## src/rtl/trng_vn_sampler.sv

```systemverilog
// trng_vn_sampler: synchronises a free-running ring-oscillator bit, samples it at a
// programmable rate, Von Neumann debiases it, packs words and runs a repetition-count test.
//
// state    | meaning
// ST_FIRST | waiting for the first sample of a pair
// ST_PAIR  | b0 held; next strobe emits b0 if the samples differ
module trng_vn_sampler #(
  parameter int SYNC_STAGES = 2,
  parameter int DIV_W       = 8,
  parameter int WORD_W      = 8,
  parameter int REP_LIMIT   = 32
) (
  input  logic              clk,
  input  logic              rst_n,
  input  logic              ena,
  input  logic              raw_in,
  input  logic [DIV_W-1:0]  div,
  output logic [WORD_W-1:0] out_data,
  output logic              out_valid,
  input  logic              out_ready,
  output logic              rep_fail,
  output logic              overrun
);

  localparam int CNT_W = $clog2(WORD_W + 1);
  localparam int RUN_W = $clog2(REP_LIMIT + 1);
  localparam logic [CNT_W-1:0] CNT_FULL = CNT_W'(WORD_W);
  localparam logic [RUN_W-1:0] RUN_MAX  = RUN_W'(REP_LIMIT);

  typedef enum logic {ST_FIRST = 1'b0, ST_PAIR = 1'b1} vn_state_t;

  logic [SYNC_STAGES-1:0] sync_q;
  logic                   s;
  logic [DIV_W-1:0]       div_cnt;
  logic                   strobe;
  vn_state_t              state_q, state_d;
  logic                   b0_q;
  logic                   emit, latch_b0;
  logic [WORD_W-1:0]      acc_q, acc_next, load_word;
  logic [CNT_W-1:0]       bit_cnt;
  logic                   full, completes, slot_free, load;
  logic [RUN_W-1:0]       run_q, run_d;
  logic                   prev_q;

  always_ff @(posedge clk or negedge rst_n) begin
    if (!rst_n) sync_q <= '0;
    else        sync_q <= {sync_q[SYNC_STAGES-2:0], raw_in};
  end

  assign s = sync_q[SYNC_STAGES-1];

  // counter above a freshly lowered div wraps to 0 without a strobe
  assign strobe = ena && (div_cnt == div);

  always_ff @(posedge clk or negedge rst_n) begin
    if (!rst_n)                   div_cnt <= '0;
    else if (!ena || div_cnt >= div) div_cnt <= '0;
    else                          div_cnt <= div_cnt + 1'b1;
  end

  always_ff @(posedge clk or negedge rst_n) begin
    if (!rst_n) state_q <= ST_FIRST;
    else        state_q <= state_d;
  end

  always_comb begin
    state_d = state_q;
    if (!ena) begin
      state_d = ST_FIRST;
    end else if (strobe) begin
      case (state_q)
        ST_FIRST: state_d = ST_PAIR;
        ST_PAIR:  state_d = ST_FIRST;
        default:  state_d = ST_FIRST;
      endcase
    end
  end

  always_comb begin
    emit     = 1'b0;
    latch_b0 = 1'b0;
    if (strobe) begin
      if (state_q == ST_FIRST) latch_b0 = 1'b1;
      else if (s != b0_q)      emit     = 1'b1;
    end
  end

  always_ff @(posedge clk or negedge rst_n) begin
    if (!rst_n)        b0_q <= 1'b0;
    else if (!ena)     b0_q <= 1'b0;
    else if (latch_b0) b0_q <= s;
  end

  assign full      = (bit_cnt == CNT_FULL);
  assign acc_next  = {acc_q[WORD_W-2:0], b0_q};
  assign completes = emit && !full && (bit_cnt == CNT_FULL - 1'b1);
  assign slot_free = !out_valid || out_ready;
  assign load      = ena && slot_free && (full || completes);
  assign load_word = full ? acc_q : acc_next;

  always_ff @(posedge clk or negedge rst_n) begin
    if (!rst_n) begin
      acc_q   <= '0;
      bit_cnt <= '0;
    end else if (!ena || load) begin
      acc_q   <= '0;
      bit_cnt <= '0;
    end else if (emit && !full) begin
      acc_q   <= acc_next;
      bit_cnt <= bit_cnt + 1'b1;
    end
  end

  always_ff @(posedge clk or negedge rst_n) begin
    if (!rst_n) begin
      out_data  <= '0;
      out_valid <= 1'b0;
    end else if (load) begin
      out_data  <= load_word;
      out_valid <= 1'b1;
    end else if (out_valid && out_ready) begin
      out_valid <= 1'b0;
    end
  end

  always_ff @(posedge clk or negedge rst_n) begin
    if (!rst_n)          overrun <= 1'b0;
    else if (emit && full) overrun <= 1'b1;
  end

  always_comb begin
    run_d = run_q;
    if (run_q == '0 || s != prev_q) run_d = RUN_W'(1);
    else if (run_q != RUN_MAX)      run_d = run_q + 1'b1;
  end

  always_ff @(posedge clk or negedge rst_n) begin
    if (!rst_n) begin
      run_q    <= '0;
      prev_q   <= 1'b0;
      rep_fail <= 1'b0;
    end else if (!ena) begin
      run_q <= '0;
    end else if (strobe) begin
      run_q  <= run_d;
      prev_q <= s;
      if (run_d == RUN_MAX) rep_fail <= 1'b1;
    end
  end

endmodule

```

## config.mk

```make
export PLATFORM = asap7
export DESIGN_NAME = trng_vn_sampler
export DESIGN_NICKNAME = d
export VERILOG_FILES = /design/src/rtl/trng_vn_sampler.sv
export SDC_FILE = /design/constraint.sdc
export NUM_CORES = 1
export LEC_CHECK = 0
export ABC_AREA = 1
export BUFFER_PORTS_ARGS = -buffer_cell BUFx4_ASAP7_75t_R
export CAP_MARGIN = 20
export CORE_ASPECT_RATIO = 0.8
export CORE_UTILIZATION = 60
export CORNER = TC
export DETAILED_ROUTE_END_ITERATION = 16
export GPL_ROUTABILITY_DRIVEN = 1
export PLACE_DENSITY_LB_ADDON = 0.1
export REMOVE_ABC_BUFFERS = 1
export SLEW_MARGIN = 20
export SYNTH_ARGS = -nofsm -noshare
export SYNTH_HDL_FRONTEND = slang
export SYNTH_SLANG_ARGS = --single-unit
```

## constraint.sdc

```tcl
# times in ps, capacitances in fF
create_clock -name clk -period 365 [get_ports clk]
set_input_delay 36.5 -clock clk [delete_from_list [all_inputs] [get_ports clk]]
set_output_delay 36.5 -clock clk [all_outputs]
set_load 1 [all_outputs]
```

## Word level (Yosys, flattened, before mapping)

Cells that the tools add are included.

| storage, ports and cells | value |
|---|---|
| word-level logic and storage cells | 68 |
| flip-flop bits (word level) | 42 |
| output and inout port bits | 11 |
| input port bits | 13 |

| cells by class | value |
|---|---|
| equality and inequality tests | 9 |
| $lt $le $gt $ge | 1 |
| add/subtract/negate cells | 3 |
| muxes and demuxes | 22 |
| reductions and logical operators | 20 |
| bitwise gates (word level) | 1 |

Operators by type and width:

| cell | number |
|---|---|
| $mux 8 | 4 |
| $mux 6 | 4 |
| $mux 1 | 11 |
| $add 8x1->8 const B | 1 |
| $eq 8x8->1 | 1 |
| $ge 8x8->1 | 1 |
| $mux 4 | 2 |
| $logic_and 1x1->1 | 7 |
| $add 6x1->6 const B | 1 |
| $eq 6x6->1 const B | 1 |
| $logic_not 6->1 | 1 |
| $ne 6x6->1 const B | 1 |
| $logic_or 1x1->1 | 5 |
| $add 4x1->4 const B | 1 |
| $eq 4x3->1 const B | 1 |
| $eq 4x4->1 const B | 1 |
| $ne 2x1->1 const B | 2 |
| $reduce_bool 2->1 | 2 |
| $logic_not 1->1 | 3 |
| $reduce_and 3->1 | 1 |
| $ne 1x1->1 | 2 |
| $pmux 1 s2 | 1 |
| $reduce_and 2->1 | 1 |
| $not 1->1 | 1 |

## Logic depth before layout (Yosys ltp)

Gate-level depths: netlist of run 1.

| logic depth | value |
|---|---|
| depth after elaboration | 10 |
| gate-level depth with buffers | 11 |
| depth with buffers taken out | 9 |

## Least setup slack after synthesis of run 1

Ideal clock, no wire load.

| timing path | value |
|---|---|
| kind | register -> register |
| from | register div_cnt[3] |
| to | register acc_q[1] |
| data arrival time | 276.5 ps |
| data required time | 345.3 ps |
| stages on the path, launching flop included | 11 |
| path buffers | 1 |
| period minus slack after synthesis | 296.2 ps |
| path slack | 68.8 ps |
| setup time | 19.7 ps |
| path through | DFFASRHQNx1 > XNOR2x2 > NOR2x1 > NAND2x2 > NOR2x2 > NAND2x2 > NOR2x2 > AOI21x1 > OAI21x1 > BUFx12f > NOR2x2 |

| on the way | value |
|---|---|
| cells in the longest elaborated chain, start to end | 9 |
| elaborated cells between the ends (all ways) | 10 |
| classes of those cells | eq/ne: 1; mux: 2; reduce/logical: 7 |

RTL lines:

| what | line | source |
|---|---|---|
| start: declaration | 34 | `logic [DIV_W-1:0] div_cnt;` |
| start signal: assignment | 58 | `else div_cnt <= div_cnt + 1'b1;` |
| $eq 8x8->1 (*) | 53 | `assign strobe = ena && (div_cnt == div);` |
| $logic_and 1x1->1 (*) | 53 |  |
| $mux 1 (*) | 82 | `if (strobe) begin` |
| $logic_and 1x1->1 (*) | 96, 108 |  |
| $logic_and 1x1->1 | 96 | `assign completes = emit && !full && (bit_cnt == CNT_FULL - 1'b1);` |
| $logic_or 1x1->1 | 98 | `assign load = ena && slot_free && (full \|\| completes);` |
| $logic_and 1x1->1 | 98 |  |
| $logic_or 1x1->1 | 105 | `end else if (!ena \|\| load) begin` |
| $mux 8 or $reduce_bool 2->1 (tied branches) | - |  |
| end signal: assignment | 109 | `acc_q <= acc_next;` |
| end: declaration | 39 | `logic [WORD_W-1:0] acc_q, acc_next, load_word;` |

Every way passes the cells marked *; elsewhere a longest branch is shown, timed or not.
A chain may end at the register's enable or synchronous reset.

## Worst setup path after layout of run 1

| timing path | value |
|---|---|
| from | register div_cnt[5] |
| to | register out_data[0] |

| on the way | value |
|---|---|
| cells in the longest elaborated chain, start to end | 7 |

RTL lines:

| what | line | source |
|---|---|---|
| $eq 8x8->1 | 53 |  |
| $logic_and 1x1->1 | 53 |  |
| $mux 1 | 82 |  |
| $logic_and 1x1->1 (2 in a row) | 96 |  |
| $logic_or 1x1->1 | 98 |  |
| $logic_and 1x1->1 | 98 |  |
| end signal: assignment | 119 | `out_data <= load_word;` |
| end: declaration | 18 | `output logic [WORD_W-1:0] out_data,` |

No other way between the ends.

==> results of run 1 <==
cell usage after synthesis (all sizes together):
master and count:
OR4 2, XNOR2 11, AND3 3, AO32 5
AO22 1, NAND2 23, NOR3 1, AND2 10
BUF 10, NOR2 54, OR3 2, INV 35
AOI21 17, AO31 1, AO21 9, OAI21 16
AND4 3, TIEHI 1, OA21 4, OA22 1
NAND3 10, OAI22 2, XOR2 9, OR2 2
DFFASRHQN 42
routing by layer:
metal / track usage (%) / routed length (um) / up-vias
M1: - / - / 977
M2: 18.61 / 233 / 1335
M3: 13.53 / 269 / 135
M4: 2.181 / 57 / 20
M5: 1.977 / 17 / 0
M6: 0 / 0 / 0
M7: 0 / 0 / -
cells by family after synthesis:
kind of cell / count (synthesis) / share of synthesized area [%]
DFF: 42 / 39.22
and+or+nand+nor: 110 / 29.92
other: 1 / 0.1078
buffers and inverters: 45 / 6.968
AOI/OAI and AO/OA: 56 / 15.84
xor gates and xnor gates: 20 / 7.938
path summary, 6_finish.rpt:
kind | endpoint | from
max | out_data[0] | div_cnt[5]
min | div_cnt[3] | rst_n
max reg2reg | out_data[0] | div_cnt[5]
min reg2reg | sync_q[1] | sync_q[0]
max in group asynchronous | b0_q | rst_n
min in group clk | out_valid | out_ready
metrics by stage:
step	area (um2)	hold WS, ps
6_report	46.67	7.937
5_1_grt	46.67	5.643
4_1_cts	46.60	1.571
3_5_place_dp	45.87	47.41
3_3_place_gp	45.87	47.25
2_1_floorplan	41.13	15.34
where the power goes:
group	switching, mW	leakage [nW]	internal (mW)
Clock	0.0403	0.477	0.0194
Sequential	0.00149	6.09	0.0801
Combinational	0.0213	28.7	0.0144
Total	0.0631	35.2	0.114
layout make-up:
| type | count | share of cell area (%) |
|---|---|---|
| multi-input combinational | 186 | 46.70 |
| timing repair buffer | 37 | 7.529 |
| tie | 42 | 3.936 |
| sequential | 42 | 34.11 |
| clock buffer | 7 | 1.093 |
| tap | 52 | 3.249 |
| inverter | 35 | 3.374 |
sequential cells by signal (all words and copies together), names as in the netlist:
register / flops
out_valid: 1
sync_q: 2
bit_cnt: 4
overrun: 1
b0_q: 1
state_q: 1
out_data: 8
acc_q: 8
prev_q: 1
run_q: 6
rep_fail: 1
div_cnt: 8
layout by cell type, fill, tap and decap left out, types with 2 or more instances in the layout:
master and count:
AND4x1 3, BUFx4 23, AOI21x1 17, NAND2x1 11
XNOR2x2 10, XOR2x2 9, INVx1 33, OR4x1 2
AND3x1 3, BUFx3 10, NOR2x2 14, NAND3x1 10
OR3x1 2, NAND2x2 12, OA21x2 4, AO32x1 5
NOR2x1 40, OR2x2 2, OAI21x1 16, DFFASRHQNx1 42
AO21x1 9, BUFx2 11, TIEHIx1 42, AND2x2 10
OAI22x1 2
what timing repair did:
item | 4_1_cts | 5_1_grt
setup buffers | 0 | 0
endpoints found under the hold margin | 19 | 1
hold buffers | 3 | 1
critical path, stage by stage (launching register included):
cell and delay, ps:
DFFASRHQNx1 79, XNOR2x2 44, NOR2x1 17, NAND2x2 18
NOR3x2 31, NAND2x2 19, OAI21x1 55, NAND3x1 27
NAND2x2 15
==> flow_summary_export.csv, run 1 <==
group,metric,value,unit
global_routing,grt_max_degree,43,
clock_network,path_clk_slew,33,ps
cells_and_area,drive_gt1_share,31.52,%
sta,post-route-period-util,89.41,%
cells_and_area,area_growth,14.98,%
clock_network,ctsResizeCount,0,
cells_and_area,n_fill_cell,358,
outcome,status,"completed",
clock_network,htreeDepth,2,
die,ioPinCount,24,
clock_network,clk_path_buf_depth,2,
detailed_routing,drt_iter0_markers,53,
setup_path,crit_type,"reg2reg",
global_routing,grt_pass1_vias,2328,
cells_and_area,final_nets,362,
detailed_routing,via_per_inst,6.152,
detailed_routing,drtPass1Iterations,3,
global_routing,grt_usage,7.393,%
power,power,176.9,uW
detailed_routing,wl_per_cell,1.441,um
detailed_routing,via_count,2467,
die,dieArea,104.7,um2
setup_path,crit_required,401,ps
cells_and_area,diodes,0,
detailed_routing,drtAntennaViolNets,0,
die,dieHeight,9.356,um
place,place_congestion,0.5347,
global_routing,grt_overflow_total,0,
sta,setup_tns,0,ps
clock_network,clock_latency,54,ps
place,portBuffers,23,
sta,max_freq,3.064,GHz
clock_network,cts-buffers-inserted,5,
logic_synthesis,syn_inst,274,
setup_path,rrSetupSlack,39,ps
die,rows,26,
cells_and_area,utilization,72.85,%
die,die_x,11.20,um
die,core_area,64.06,um2
sta,hold_viol,0,
logic_synthesis,avgSynthCellArea,0.1481,um2
setup_path,arrival,362,ps
setup_path,critPathLaunchType,"register",
power,ir_worst_vdd,0.001548,V
sta,fin_ws,38.64,ps
logic_synthesis,synthTopCellsByArea,"DFFASRHQNx1 39%, NOR2x1 8.6%, NOR2x2 5.0%",
setup_path,critPathMaxFanout,10,
sta,setup_viol,0,
clock_network,cts_tree,"done",
global_routing,grt_pass1_wl,1019,um
min_path,hp-class,"in2async",
die,start_util,63.36,%
setup_path,r2r_cells,8,
clock_network,clock-sinks,42,
setup_path,cp-end-kind,"register",
logic_synthesis,syn_area,40.59,um2
logic_synthesis,post-synth-top-area-cell,"DFFASRHQNx1",
place,dp_hpwl,445.8,um
logic_synthesis,ys_types,34,
detailed_routing,drcViolationCount,0,
place,dp.cells,390,
sta,min_period,326.4,ps
logic_synthesis,yosysWarnings,1,
logic_synthesis,ys_seq_elements,42,
place,place_ws,39.47,ps
sta,slew_headroom,65.22,%
cells_and_area,regArea,15.92,um2
sta,drv_slew,0,
clock_network,cts-root-buf,"BUFx2",
logic_synthesis,yosysSeqAreaShare,39.22,%
cells_and_area,layout.cells.non_filler,401,
logic_synthesis,synth_top_area_share,39.22,%
cells_and_area,multi_input_area,21.80,um2
power,power.density,3791,nW/um2
sta,clock_skew,6.275,ps
sta,tightest_slew,111.3,ps
power,p_leak,35.25,nW
run,maxCapViolCount,0,
sta,rsz0062_at_grt,"no",
detailed_routing,wl,578,um
No activity file was read; power rests on OpenSTA's default activity.
==> run 2, diff against run 1 <==
GPL_TIMING_DRIVEN = 0   (was default)
==> flow_summary_export.csv, run 2 (same netlist as run 1, synthesis figures left out) <==
group,metric,value,unit
setup_path,critPathMaxFanout,12,
place,dpl_cell_area,44.99,um2
sta,setup_viol,0,
clock_network,clock-sinks,42,
die,start_util,63.36,%
setup_path,critPathLaunchType,"register",
detailed_routing,via_per_inst,6.269,
sta,slew_headroom,65.49,%
detailed_routing,drtPass1Iterations,3,
sta,hold-worst-slack,6.477,ps
global_routing,grtUsagem3,14.93,%
cells_and_area,diodes,0,
sta,max_freq,2.861,GHz
setup_path,rrSetupSlack,16,ps
power,power,201.2,uW
sta,post-route-period-util,95.75,%
cells_and_area,drive_gt1_share,31.50,%
power,ir_worst_vdd,0.001578,V
clock_network,cts-buffers-inserted,5,
setup_path,arrival,388,ps
clock_network,clk_path_buf_depth,2,
place,portBuffers,23,
sta,rsz0062_at_grt,"no",
global_routing,busiest_layer,"M2",
setup_path,timing.critical_path.buf_inv,1,
place,dp.cells,380,
setup_path,crit_path_top_delay_cell,"DFFASRHQNx1",
detailed_routing,via_count,2495,
cells_and_area,final_nets,358,
detailed_routing,drcViolationCount,0,
sta,min_period,349.5,ps
sta,tightest_slew,110.4,ps
detailed_routing,wl_per_cell,1.490,um
setup_path,reg2reg_from,"div_cnt[3]",
min_path,holdPathEnd,"out_valid",
min_path,min_path_cells,3,
global_routing,m4_usage,2.298,%
setup_path,r2r_cells,10,
die,rows,26,
die,dieHeight,9.356,um
clock_network,cts_tree,"done",
sta,hold_viol,0,
power,power.density,4282,nW/um2
die,die_x,11.20,um
min_path,hp-class,"in2reg",
detailed_routing,wl,593,um
place,dp_hpwl,431.4,um
place,place_congestion,0.5104,
detailed_routing,drtAntennaViolNets,0,
setup_path,crit_family,"simple AND/OR/NAND/NOR gates",
setup_path,cp-end-kind,"register",
cells_and_area,area_growth,15.77,%
die,dieArea,104.7,um2
setup_path,crit_type,"reg2reg",
clock_network,clock_latency,55,ps
global_routing,grt_pass1_vias,2303,
global_routing,m2_usage,17.63,%
sta,clock_skew,5.545,ps
run,maxCapViolCount,0,
detailed_routing,drt_iter0_markers,59,
min_path,hold_start,"out_ready",
global_routing,grt_pass1_wl,1022,um
setup_path,crit_required,403,ps
clock_network,cts-root-buf,"BUFx2",
setup_path,worstPathCellList,"XNOR2x2 -> NOR2x1 -> NAND2x2 -> NOR2x2 -> NAND2x2 -> NOR2x2 -> AOI21x1 -> OAI21x1 -> BUFx6f -> NOR2x1",
setup_path,slowest_delay,85,ps
cells_and_area,layout.cells.non_filler,398,
clock_network,htreeDepth,2,
global_routing,grt_overflow_total,0,
cells_and_area,final_cell_mix,"42 x DFFASRHQNx1, 42 x TIEHIx1, 40 x NOR2x1",
sta,drv_slew,0,
outcome,status,"completed",
clock_network,path_clk_slew,38,ps
die,core_area,64.06,um2
cells_and_area,reg_top3,"acc_q: 8 flops, div_cnt: 8 flops, out_data: 8 flops",
power,p_leak,35.46,nW
die,ioPinCount,24,
global_routing,grt_max_degree,43,
global_routing,grt_usage,7.620,%
setup_path,r2r_end,"bit_cnt[1]",
cells_and_area,fin_area,46.99,um2
## run 2: changes by cell type in the layout (fill, tap and decap cells not counted), moves of 2 or more
cell and delta:
BUFx2 -2, BUFx6f +2, BUFx8 +3, BUFx3 -6
## run 2: power by group
| part | total (mW) | internal [mW] | switching [mW] |
|---|---|---|---|
| clock | 0.0841 | 0.0414 | 0.0427 |
| sequential | 0.0824 | 0.0800 | 0.00236 |
| combinational | 0.0347 | 0.0143 | 0.0204 |
## run 2: worst max-delay path by stage
stage / from / endpoint / slack [ps] / depth (start not counted)
after floorplan: div_cnt[1] / bit_cnt[1] / -56 / 9
after global placement: div_cnt[1] / bit_cnt[1] / -91 / 9
after detailed placement: div_cnt[1] / bit_cnt[1] / -93 / 9
after CTS: bit_cnt[3] / bit_cnt[0] / 6 / 6
after global routing: div_cnt[3] / bit_cnt[1] / 4 / 10
final: div_cnt[3] / bit_cnt[1] / 16 / 10
## run 2: area by class of cell
class                   count  area, um2
clock buffers               8     0.8894
fillers                   337      17.07
inverters                  35      1.604
multi-input cells         186      21.94
flip-flops and latches     42      15.92
well taps                  52      1.516
tie cells                  42      1.837
repair buffers             33      3.281
## run 2: tightest hold or removal path, delay by kind of cell
family	cells	cell delay, ps
AOI/OAI and AO/OA	1	9
buffers and inverters	2	36
## run 2: timing repair
item	CTS	global route
hold endpoints to repair	44	1
cloned	0	0
setup buffers	5	1
pin swaps	2	0
hold buffers	3	1
resized for setup	3	1
setup endpoints to repair	20	8
## run 2: per-stage QoR
| step | utilization, % | TNS [ps] | setup WS [ps] |
|---|---|---|---|
| after floorplan | - | -574.6 | -55.62 |
| after global placement | 70.23 | -1011 | -90.55 |
| after detailed placement | 70.23 | -1059 | -93.10 |
| after CTS | 73.08 | 0 | 6.254 |
| after global routing | 73.35 | 0 | 4.084 |
| final | 73.35 | 0 | 15.52 |
## run 2: per-layer routing
metal	part of all wire, %	routed length (um)	vias to the layer above
M1	-	-	969
M5	2.9	17	0
M4	9.8	58	18
M7	0	0	-
M6	0	0	0
M2	37	219	1373
M3	50	297	135
==> run 3, diff against run 2 <==
RECOVER_POWER = 25   (was default)
==> flow_summary_export.csv, run 3 (same netlist as run 1, synthesis figures left out) <==
group,metric,value,unit
outcome,status,"completed",
setup_path,worstPathCellList,"XNOR2x2 -> NOR2x1 -> NAND2x2 -> NOR2x2 -> NAND2x2 -> NOR2x2 -> AOI21x1 -> OAI21x1 -> BUFx6f -> NOR2x1",
detailed_routing,wl,593,um
setup_path,critPathMaxFanout,12,
clock_network,cts-buffers-inserted,5,
detailed_routing,via_count,2495,
sta,min_period,349.5,ps
die,die_x,11.20,um
clock_network,clock_latency,55,ps
sta,slew_headroom,42.81,%
clock_network,cts_tree,"done",
power,ir_worst_vdd,0.001578,V
global_routing,grt_pass1_wl,1022,um
detailed_routing,drtPass1Iterations,3,
min_path,hold_start,"out_ready",
cells_and_area,fin_area,46.96,um2
clock_network,cts-root-buf,"BUFx2",
clock_network,clk_path_buf_depth,2,
setup_path,r2r_cells,10,
cells_and_area,utilization,73.30,%
place,dpl_cell_area,44.99,um2
setup_path,crit_path_top_delay_cell,"DFFASRHQNx1",
detailed_routing,drcViolationCount,0,
clock_network,path_clk_slew,38,ps
run,maxCapViolCount,0,
cells_and_area,final_nets,358,
detailed_routing,m3_length,297,um
setup_path,crit_type,"reg2reg",
global_routing,grt_max_degree,43,
sta,clock_skew,5.545,ps
clock_network,htreeDepth,2,
global_routing,grt_pass1_vias,2303,
min_path,holdPathEnd,"out_valid",
place,dp_hpwl,431.4,um
place,place_congestion,0.5104,
detailed_routing,m2_length,219,um
sta,max_freq,2.861,GHz
die,core_area,64.06,um2
setup_path,crit_required,403,ps
power,power.density,4282,nW/um2
cells_and_area,area_growth,15.70,%
sta,hold_viol,0,
sta,rsz0062_at_grt,"no",
place,portBuffers,23,
die,start_util,63.36,%
detailed_routing,wl_per_cell,1.490,um
power,p_leak,35.41,nW
detailed_routing,m4_length,58,um
cells_and_area,reg_top3,"acc_q: 8 flops, div_cnt: 8 flops, out_data: 8 flops",
die,rows,26,
sta,post-route-period-util,95.75,%
detailed_routing,drtAntennaViolNets,0,
global_routing,grt_overflow_total,0,
setup_path,reg2reg_from,"div_cnt[3]",
setup_path,critPathLaunchType,"register",
setup_path,cp-end-kind,"register",
sta,tightest_slew,183.0,ps
sta,drv_slew,0,
sta,hold-worst-slack,6.477,ps
die,dieArea,104.7,um2
global_routing,grt_usage,7.620,%
clock_network,clock-sinks,42,
cells_and_area,final_cell_mix,"42 x DFFASRHQNx1, 42 x TIEHIx1, 40 x NOR2x1",
min_path,hp-class,"in2reg",
detailed_routing,via_per_inst,6.269,
setup_path,arrival,388,ps
min_path,min_path_cells,3,
setup_path,slowest_delay,85,ps
setup_path,rrSetupSlack,16,ps
cells_and_area,drive_gt1_share,31.50,%
detailed_routing,drt_iter0_markers,59,
cells_and_area,diodes,0,
die,dieHeight,9.356,um
sta,setup_viol,0,
setup_path,r2r_end,"bit_cnt[1]",
die,ioPinCount,24,
-- run 3: cell types whose count changed in the layout (fill, tap and decap cells not counted) --
cell and change:
BUFx2 +1, BUFx4 -1
-- run 3: final cells by class --
cell class,instances,area [um2]
multi-input combinational,186,21.94
fill,338,17.10
sequential,42,15.92
timing repair buffer,33,3.251
tie,42,1.837
inverter,35,1.604
tap,52,1.516
clock buffer,8,0.8894
-- run 3: metal layers --
layer	vias up	global-route usage, %	part of all wire (%)
M7	-	0	0
M6	0	0	0
M5	0	2.381	2.9
M4	18	2.298	9.8
M3	135	14.93	50
M2	1373	17.63	37
M1	969	-	-
-- run 3: how the worst max path moves through the flow --
stage                          start         end  slack [ps]  cells past startpoint
after floorplan           div_cnt[1]  bit_cnt[1]         -56                      9
after global placement    div_cnt[1]  bit_cnt[1]         -91                      9
after detailed placement  div_cnt[1]  bit_cnt[1]         -93                      9
after CTS                 bit_cnt[3]  bit_cnt[0]           6                      6
after global routing      div_cnt[3]  bit_cnt[1]           4                     10
final                     div_cnt[3]  bit_cnt[1]          16                     10
-- run 3: through the flow --
stage                     std cells  power (mW)  setup WS [ps]  setup TNS, ps
after global routing            398      0.2075          4.084              0
after global placement          380      0.1175         -90.55          -1011
after CTS                       396      0.2021          6.254              0
after floorplan                 305      0.1077         -55.62         -574.6
final                           398      0.2011          15.52              0
after detailed placement        380      0.1178         -93.10          -1059
-- run 3: critical path, delay by kind of cell (launching register included) --
family	cells	cell delay (ps)
AND/OR/NAND/NOR	6	121
flip-flops	1	85
AO/OA/AOI/OAI	2	52
XOR/XNOR	1	39
buffers and inverters	1	28
-- run 3: timing repair --
item | in CTS | in global routing
setup buffers | 5 | 1
hold buffers | 3 | 1
pin swaps | 2 | 0
cloned | 0 | 0
resized for setup | 3 | 1
hold endpoints to repair | 44 | 1
setup endpoints to repair | 20 | 8
-- run 3: where the power goes --
part           internal [mW]  total [mW]  leakage (nW)  switching, mW
Sequential            0.0800      0.0824          6.09        0.00236
Combinational         0.0142      0.0346          28.3         0.0204
Clock                 0.0414      0.0841          1.06         0.0427
